--- config.mk ---
export PLATFORM = ihp-sg13g2
export DESIGN_NAME = prog_loader_uart
export DESIGN_NICKNAME = d
export VERILOG_FILES = /design/src/rtl/prog_loader_pkg.sv /design/src/rtl/uart_rx_8n1.sv /design/src/rtl/prog_loader_uart.sv
export SDC_FILE = /design/constraint.sdc
export NUM_CORES = 1
export LEC_CHECK = 0
export ABC_CLOCK_PERIOD_IN_PS = 1500
export BUFFER_PORTS_ARGS = -buffer_cell sg13g2_buf_2
export CORE_MARGIN = 20
export CORE_UTILIZATION = 40
export DETAILED_ROUTE_END_ITERATION = 16
export PLACE_DENSITY_LB_ADDON = 0.05
export SYNTH_ARGS = -nofsm -noshare
export SYNTH_HDL_FRONTEND = slang
export SYNTH_SLANG_ARGS = --single-unit
--- constraint.sdc ---
create_clock -name clk -period 1.5 [get_ports clk]
set_input_delay 0.075 -clock clk [delete_from_list [all_inputs] [get_ports clk]]
set_output_delay 0.075 -clock clk [all_outputs]
set_load 0.01 [all_outputs]
--- src/rtl/prog_loader_pkg.sv ---
// Shared types and constants for the UART program loader.
// Controller and receiver state encodings live here so both files agree on them.
package prog_loader_pkg;

    typedef enum logic [1:0] {
        WAIT_SYNC,
        GET_LEN,
        GET_DATA,
        GET_CSUM
    } state_t;

    typedef enum logic [1:0] {
        RX_IDLE,
        RX_START,
        RX_DATA,
        RX_STOP
    } rx_state_t;

    localparam logic [7:0]  SYNC_BYTE   = 8'hA5;
    localparam int unsigned MAX_LEN     = 32;

    localparam logic [1:0]  ERR_NONE    = 2'b00;
    localparam logic [1:0]  ERR_FRAMING = 2'b01;
    localparam logic [1:0]  ERR_LENGTH  = 2'b10;
    localparam logic [1:0]  ERR_CSUM    = 2'b11;

endpackage

--- src/rtl/uart_rx_8n1.sv ---
// 8N1 UART receiver: two-flop synchroniser, mid-bit sampling, LSB first.
// Emits a one-cycle rx_valid with the byte, or rx_ferr when the stop sample is low.
module uart_rx_8n1
    import prog_loader_pkg::*;
#(
    parameter int unsigned CLKS_PER_BIT = 434
) (
    input  logic       clk,
    input  logic       rst_n,
    input  logic       rx,
    output logic       rx_valid,
    output logic       rx_ferr,
    output logic [7:0] rx_data
);

    localparam int unsigned      CNT_W   = $clog2(CLKS_PER_BIT);
    localparam logic [CNT_W-1:0] HALF_M1 = CNT_W'(CLKS_PER_BIT / 2 - 1);
    localparam logic [CNT_W-1:0] BIT_M1  = CNT_W'(CLKS_PER_BIT - 1);

    logic             rx_meta, rx_sync, rx_prev;
    rx_state_t        state, state_nxt;
    logic [CNT_W-1:0] cnt, cnt_nxt;
    logic [2:0]       bit_idx, bit_nxt;
    logic [7:0]       shift, shift_nxt;
    logic             valid_nxt, ferr_nxt;

    always_ff @(posedge clk or negedge rst_n) begin
        if (!rst_n) begin
            rx_meta  <= 1'b1;
            rx_sync  <= 1'b1;
            rx_prev  <= 1'b1;
            state    <= RX_IDLE;
            cnt      <= '0;
            bit_idx  <= '0;
            shift    <= '0;
            rx_valid <= 1'b0;
            rx_ferr  <= 1'b0;
        end else begin
            rx_meta  <= rx;
            rx_sync  <= rx_meta;
            rx_prev  <= rx_sync;
            state    <= state_nxt;
            cnt      <= cnt_nxt;
            bit_idx  <= bit_nxt;
            shift    <= shift_nxt;
            rx_valid <= valid_nxt;
            rx_ferr  <= ferr_nxt;
        end
    end

    always_comb begin
        state_nxt = state;
        cnt_nxt   = cnt;
        bit_nxt   = bit_idx;
        shift_nxt = shift;
        valid_nxt = 1'b0;
        ferr_nxt  = 1'b0;
        case (state)
            RX_IDLE: begin
                if (rx_prev && !rx_sync) begin
                    state_nxt = RX_START;
                    cnt_nxt   = '0;
                end
            end
            RX_START: begin
                // A start bit that is gone by mid-bit was a glitch: drop it silently.
                if (cnt == HALF_M1) begin
                    cnt_nxt   = '0;
                    bit_nxt   = '0;
                    state_nxt = rx_sync ? RX_IDLE : RX_DATA;
                end else begin
                    cnt_nxt = cnt + 1'b1;
                end
            end
            RX_DATA: begin
                if (cnt == BIT_M1) begin
                    cnt_nxt   = '0;
                    shift_nxt = {rx_sync, shift[7:1]};
                    bit_nxt   = bit_idx + 3'd1;
                    if (bit_idx == 3'd7) begin
                        state_nxt = RX_STOP;
                    end
                end else begin
                    cnt_nxt = cnt + 1'b1;
                end
            end
            RX_STOP: begin
                if (cnt == BIT_M1) begin
                    cnt_nxt   = '0;
                    state_nxt = RX_IDLE;
                    valid_nxt = rx_sync;
                    ferr_nxt  = !rx_sync;
                end else begin
                    cnt_nxt = cnt + 1'b1;
                end
            end
            default: state_nxt = RX_IDLE;
        endcase
    end

    assign rx_data = shift;

endmodule

--- src/rtl/prog_loader_uart.sv ---
// Serial program loader: decodes SYNC/LEN/payload/CSUM frames from the UART and
// streams payload bytes into CPU instruction memory, holding the CPU until a good load.
module prog_loader_uart
    import prog_loader_pkg::*;
#(
    parameter int unsigned CLKS_PER_BIT = 434,
    parameter int unsigned MEM_DEPTH    = 32
) (
    input  logic       clk,
    input  logic       rst_n,
    input  logic       rx,
    output logic       mem_we,
    output logic [4:0] mem_addr,
    output logic [7:0] mem_wdata,
    output logic       cpu_hold,
    output logic       load_done,
    output logic       load_ok,
    output logic [1:0] err_code
);

    localparam logic [7:0] LEN_LIMIT = 8'((MEM_DEPTH < MAX_LEN) ? MEM_DEPTH : MAX_LEN);

    logic       rx_valid, rx_ferr;
    logic [7:0] rx_data;

    uart_rx_8n1 #(.CLKS_PER_BIT(CLKS_PER_BIT)) u_rx (
        .clk      (clk),
        .rst_n    (rst_n),
        .rx       (rx),
        .rx_valid (rx_valid),
        .rx_ferr  (rx_ferr),
        .rx_data  (rx_data)
    );

    state_t     state, state_nxt;
    logic [5:0] cnt, cnt_nxt, len, len_nxt;
    logic [7:0] csum, csum_nxt;
    logic       we_nxt, hold_nxt, done_nxt, ok_nxt;
    logic [4:0] addr_nxt;
    logic [7:0] wdata_nxt;
    logic [1:0] err_nxt;

    always_ff @(posedge clk or negedge rst_n) begin
        if (!rst_n) begin
            state     <= WAIT_SYNC;
            cnt       <= '0;
            len       <= '0;
            csum      <= '0;
            mem_we    <= 1'b0;
            mem_addr  <= '0;
            mem_wdata <= '0;
            cpu_hold  <= 1'b0;
            load_done <= 1'b0;
            load_ok   <= 1'b0;
            err_code  <= ERR_NONE;
        end else begin
            state     <= state_nxt;
            cnt       <= cnt_nxt;
            len       <= len_nxt;
            csum      <= csum_nxt;
            mem_we    <= we_nxt;
            mem_addr  <= addr_nxt;
            mem_wdata <= wdata_nxt;
            cpu_hold  <= hold_nxt;
            load_done <= done_nxt;
            load_ok   <= ok_nxt;
            err_code  <= err_nxt;
        end
    end

    always_comb begin
        state_nxt = state;
        cnt_nxt   = cnt;
        len_nxt   = len;
        csum_nxt  = csum;
        we_nxt    = 1'b0;
        addr_nxt  = mem_addr;
        wdata_nxt = mem_wdata;
        hold_nxt  = cpu_hold;
        done_nxt  = 1'b0;
        ok_nxt    = load_ok;
        err_nxt   = err_code;
        if (rx_ferr && state != WAIT_SYNC) begin
            err_nxt   = ERR_FRAMING;
            done_nxt  = 1'b1;
            state_nxt = WAIT_SYNC;
        end else if (rx_valid) begin
            case (state)
                WAIT_SYNC: begin
                    if (rx_data == SYNC_BYTE) begin
                        hold_nxt  = 1'b1;
                        ok_nxt    = 1'b0;
                        err_nxt   = ERR_NONE;
                        cnt_nxt   = '0;
                        csum_nxt  = '0;
                        state_nxt = GET_LEN;
                    end
                end
                GET_LEN: begin
                    if (rx_data == 8'd0 || rx_data > LEN_LIMIT) begin
                        err_nxt   = ERR_LENGTH;
                        done_nxt  = 1'b1;
                        state_nxt = WAIT_SYNC;
                    end else begin
                        len_nxt   = rx_data[5:0];
                        state_nxt = GET_DATA;
                    end
                end
                GET_DATA: begin
                    // SYNC_BYTE is ordinary data here; the length alone ends the payload.
                    we_nxt    = 1'b1;
                    addr_nxt  = cnt[4:0];
                    wdata_nxt = rx_data;
                    csum_nxt  = csum + rx_data;
                    cnt_nxt   = cnt + 6'd1;
                    if (cnt == len - 6'd1) begin
                        state_nxt = GET_CSUM;
                    end
                end
                GET_CSUM: begin
                    done_nxt  = 1'b1;
                    state_nxt = WAIT_SYNC;
                    if (rx_data == csum) begin
                        ok_nxt   = 1'b1;
                        hold_nxt = 1'b0;
                    end else begin
                        err_nxt = ERR_CSUM;
                    end
                end
                default: state_nxt = WAIT_SYNC;
            endcase
        end
    end

endmodule

# Yosys cells after proc, flatten, opt, wreduce, memory -nomap -nowiden
# Cells that the tools add are included.
op_classes:
  add_sub_neg: 5
  magnitude_cmp: 1
  n_eq_ne: 23
  muxes: 47
  n_bitwise: 2
  n_reduce_logical: 23
ops:
  columns: ["operator", "count"]
  rows:
  - ["$mux 2", 16]
  - ["$mux 9", 3]
  - ["$pmux 9 s3", 1]
  - ["$pmux 2 s4", 2]
  - ["$pmux 8 s2", 1]
  - ["$reduce_and 5->1", 3]
  - ["$mux 1", 14]
  - ["$ne 3x3->1 const B", 4]
  - ["$pmux 6 s2", 1]
  - ["$ne 2x1->1 const B", 5]
  - ["$reduce_bool 2->1", 5]
  - ["$add 9x1->9 const B", 1]
  - ["$eq 9x8->1 const B", 1]
  - ["$eq 9x9->1 const B", 1]
  - ["$reduce_and 3->1", 3]
  - ["$add 8x8->8", 1]
  - ["$eq 2x2->1 const B", 4]
  - ["$eq 8x8->1", 1]
  - ["$eq 8x8->1 const B", 1]
  - ["$gt 8x6->1 const B", 1]
  - ["$logic_not 8->1", 1]
  - ["$mux 8", 1]
  - ["$reduce_and 4->1", 2]
  - ["$add 6x1->6 const B", 1]
  - ["19 further kinds", 27]
totals:
  regBits: 68
  in_bits: 3
  out_inout_bits: 19
  word_cells: 121

# Depth between registers and ports, before layout
depth:
  depth_word: 6
  ltp_mapped: 9
  depth_no_buf: 7

# Cells and area by module
# Synthesis repeated with hierarchy kept, for this count alone.
hier_totals:
  cells_unflattened: 372
  area_unflattened_um2: 6620.5
by_module_without_submodules:
  columns: ["module", "instances", "cells_each", "area_each_um2", "seq_area_each_um2"]
  rows:
  - ["prog_loader_uart", 1, 252, 4303.6, 2008.5]
  - ["uart_rx_8n1", 1, 120, 2317.0, 1322.7]

# Worst setup path before layout
# OpenSTA, ideal clock, no wires.
synth_path:
  kind: "reg2reg"
  from: "register u_rx.shift[4], in the netlist u_rx.rx_data[4]"
  to: "register cnt[5]"
  setup_ps: 121
  arrival_time_ps: 1175
  required_ps: 1379
  setup_slack_ps: 204
  path_stages_with_launch: 9
  path_buffers: 1
  synth_period_minus_slack_ps: 1296
  path_cell_list: "dfrbpq_1 -> buf_4 -> or3_1 -> or4_1 -> a21oi_2 -> and3_2 -> nand4_1 -> xor2_1 -> nor2_1"
synth_between:
  elab_chain_len: 3
synth_rtl:
  columns: ["item", "line_no", "text"]
  rows:
  - ["start: declaration", "uart_rx_8n1.sv:24", "logic [7:0] shift, shift_nxt;"]
  - ["start signal: assignment", "uart_rx_8n1.sv:45", "shift <= shift_nxt;"]
  - ["$eq 8x8->1", "prog_loader_uart.sv:90", "if (rx_data == SYNC_BYTE) begin"]
  - ["$ne 2x2->1 (no line)", null, null]
  - ["$reduce_and 4->1 (no line)", null, null]
  - ["end signal: assignment", "prog_loader_uart.sv:58", "cnt <= cnt_nxt;"]
  - ["end: declaration", "prog_loader_uart.sv:36", "logic [5:0] cnt, cnt_nxt, len, len_nxt;"]
# Every way passes these cells.
# A chain may end at the register's enable or synchronous reset.

# Worst setup path in the final report
layout_path:
  from: "register u_rx.shift[2], in the netlist u_rx.rx_data[2]"
  to: "register len[0]"
layout_between:
  elab_chain_len: 4
  word_cells_on_any_way: 5
  classes_between: "1 x order compare; 1 x bitwise; 3 x reduce/logical"
layout_rtl:
  columns: ["item", "line_no", "text"]
  rows:
  - ["$gt 8x6->1 / $logic_not 8->1 (equally long branches)", "prog_loader_uart.sv:100", "if (rx_data == 8'd0 || rx_data > LEN_LIMIT) begin"]
  - ["$logic_or 1x1->1 *", "prog_loader_uart.sv:100", null]
  - ["$not 1->1 (no line) *", null, null]
  - ["$reduce_and 4->1 (no line) *", null, null]
  - ["end signal: assignment", "prog_loader_uart.sv:59", "len <= len_nxt;"]
  - ["end: declaration", "prog_loader_uart.sv:36", null]
# Every way passes the cells marked *; elsewhere a longest branch is shown, timed or not.

==> flow_summary_export.csv <==
group,metric,value,unit
outcome,status,"complete, but fails checks",
outcome,violations,"max-fanout violations",
place,io_buffers,21,
floorplanning,ios,22,
timing,slew_headroom,84.73,%
logic_synthesis,synth_common_cells,"dfrbpq_1 (68), nand2_1 (40), nor2_1 (40), o21ai_1 (40), mux2_1 (24)",
logic_synthesis,synth_largest_area_cell,"dfrbpq_1",
clocking,clock_latency,0.33,ns
global_routing,grt_usage,5.602,%
floorplanning,die_area,27700,um2
run,max_cap_violations,0,
logic_synthesis,synth_area_leaders,"dfrbpq_1 (52%), mux2_1 (6.8%), o21ai_1 (5.7%)",
drt,first_pass_iters,4,
global_routing,gr-total-overflow,0,
floorplanning,num_rows,32,
power,ir_drop,12.85,mV
clocking,clk_pin_slew_worst_paths,0.03,ns
power,p_int,3.497,mW
finish,layout-drive-gt1-share,10.64,%
global_routing,grt_max_degree,17,
logic_synthesis,seq_area_frac_synth,52.10,%
timing,layout_min_cycle_time,1.365,ns
timing,final_max_slew_viol_count,0,
timing,tns,0,ns
power,p_clk_share,32.0,%
clocking,numCtsBuffers,17,
global_routing,antenna_found_initial,0,
worst_setup_path,cp_data_required_time,1.71,ns
logic_synthesis,yosys_warnings,1,
worst_hold_path,hp-class,"flop to flop",
logic_synthesis,synthDominantCellAreaShare,52.10,%
logic_synthesis,ys_ff_latch,68,
timing,skew,0.007904,ns
power,seq_power_share,61.3,%
finish,post-route-cell-area,7259,um2
timing,maxClockFrequency,0.7324,GHz
worst_setup_path,crit_type,"flop to flop",
floorplanning,die_h,166.4,um
worst_setup_path,timing.rr.start,"u_rx.rx_data[2]$_DFFE_PN0P_",
drt,drt_iter0_drc,181,
logic_synthesis,synthesis.area,6394,um2
worst_setup_path,arrival,1.58,ns
timing,drv_fanout,1,
floorplanning,core_region_area,15270,um2
power,net-switching-power,0.7391,mW
floorplanning,die_w,166.4,um
clocking,cts.sinks,68,
global_routing,grt_pass1_wl,18040,um
worst_setup_path,start_kind,"flop",
power,p_leak,529.0,nW
place,dpl.hpwl,8161,um
logic_synthesis,avgSynthCellArea,17.10,um2
logic_synthesis,synthDistinctLibCells,31,
timing,rsz0062_at_grt,"no",
logic_synthesis,ys.flop_type,"dfrbpq_1",
clocking,cts_root_buffer,"buf_4",
place,dpl_cell_area,6755,um2
clocking,cts_tree,"built",
worst_setup_path,path_max_fanout,7,
worst_setup_path,cp-startpoint,"u_rx.rx_data[2]$_DFFE_PN0P_",
place,place_congestion,0.5005,
finish,nets,444,
global_routing,grt_pass1_vias,2872,
worst_setup_path,crit_path_end_kind,"flop",
drt,ant_nets,0,
power,p_comb_share,6.7,%
timing,period_share,91.03,%
drt,wl,11000,um
drt,num_vias,2750,
worst_hold_path,hp-start,"u_rx.rx_meta$_DFF_PN1_",
drt,routedWlPerCell,24.40,um
finish,diodes,0,
drt,drc,0,
timing,tightestPinTransition,0.3830,ns
logic_synthesis,synth_fp_nets,377,
logic_synthesis,synth_most_common_cell,"dfrbpq_1",
clocking,clockBufferDepth,2,
timing,hold_viol,0,
drt,vias_per_cell,6.098,
floorplanning,start_util,41.87,%
clocking,htreeDepth,4,
logic_synthesis,synthesis.instances,374,
clocking,cts_setup_buffers,0,
power,sw_frac_of_total,17.45,%
finish,syn_to_final_growth,13.54,%
timing,setup_viol,0,
power,power.density,583.6,nW/um2
floorplanning,nWellTaps,0,
what timing repair did:
action,4_1_cts,5_1_grt
endpoints found under the hold margin,5,0
endpoints found under the setup margin,0,2
resized for setup,0,2
hold buffers,2,0
area by class of cell:
class	instances	area, um2
multi-input cells	277	2870
fillers	917	8011
clock inverters	12	65.32
inverters	13	70.76
clock buffers	17	391.9
flip-flops and latches	68	3331
repair buffers	64	529.8
placed cells by master (no fill, tap or decap):
master / instances
dfrbpq_1: 68
nor2_1: 40
o21ai_1: 40
nand2_1: 39
buf_1: 36
buf_2: 26
inv_1: 25
mux2_1: 24
a21oi_1: 16
buf_8: 16
xor2_1: 13
nand2b_1: 11
nand3_1: 11
or2_1: 10
xnor2_1: 10
nor2b_1: 8
nand4_1: 7
nor3_1: 6
nand3b_1: 6
and2_1: 6
a21o_1: 5
or3_1: 4
a22oi_1: 4
a221oi_1: 4
nor4_1: 4
nor4_2: 2
and3_1: 2
dlygate4sd3_1: 2
or4_1: 1
nand2_2: 1
a21oi_2: 1
and4_1: 1
and3_2: 1
buf_4: 1
power by group through the flow:
stage                     Combinational [mW]  Sequential [mW]  Clock (mW)
after floorplan                        0.209             2.60           0
after global placement                 0.281             2.62           0
after detailed placement               0.283             2.62           0
after CTS                              0.289             2.60        1.39
after global routing                   0.335             2.61        1.46
final                                  0.285             2.60        1.35
per-stage QoR:
| stage | setup slack, ns | power (mW) | util (%) | hold slack, ns | instances |
|---|---|---|---|---|---|
| floorplan | 0.2038 | 2.814 | - | 0.1258 | 374 |
| global placement | 0.1466 | 2.906 | 44.24 | 0.1834 | 420 |
| detailed placement | 0.1307 | 2.906 | 44.24 | 0.1861 | 420 |
| CTS | 0.1234 | 4.276 | 47.45 | 0.1940 | 451 |
| global route | 0.009919 | 4.399 | 47.54 | 0.1966 | 451 |
| finish | 0.1346 | 4.236 | 47.54 | 0.1969 | 451 |
kinds of logic after synthesis:
group,after synthesis,share of synthesized area (%)
AOI/OAI and AO/OA,70,10.75
xor gates and xnor gates,23,5.221
buffers and inverters,29,3.235
DFF,68,52.10
muxes,24,6.811
and+or+nand+nor,160,21.88
flip-flops by register name (all words and copies together), names as in the netlist, 2 cells and up:
name and cells:
u_rx.cnt 9, len 6, state 2, csum 8
mem_addr 5, err_code 2, u_rx.bit_idx 3, mem_wdata 8
u_rx.rx_data 8, u_rx.state 2, cnt 6
critical path: stages (launching register included):
cell	delay, ns
dfrbpq_1	0.18
buf_1	0.15
or2_1	0.15
o21ai_1	0.10
nand3b_1	0.19
or3_1	0.31
mux2_1	0.17
routing by layer:
layer | global-route usage [%] | routed length (um) | up-vias
Metal5 | 0 | 0 | -
Metal2 | 13.83 | 5968 | 1241
Metal3 | 9.098 | 4952 | 26
Metal4 | 0 | 82 | 0
Metal1 | - | - | 1483
worst paths after layout:
path | to | slack [ns] | depth (start not counted)
max | len[0]$_DFFE_PN0P_ | 0.13 | 6
min | u_rx.rx_sync$_DFF_PN1_ | 0.20 | 0
max reg2reg | len[0]$_DFFE_PN0P_ | 0.13 | 6
min reg2reg | u_rx.rx_sync$_DFF_PN1_ | 0.20 | 0
max in group asynchronous | mem_addr[3]$_DFFE_PN0P_ | 0.71 | 4
min in group asynchronous | u_rx.bit_idx[0]$_DFFE_PN0P_ | 0.34 | 2
Note: power is estimated with default switching activity, not from simulation.
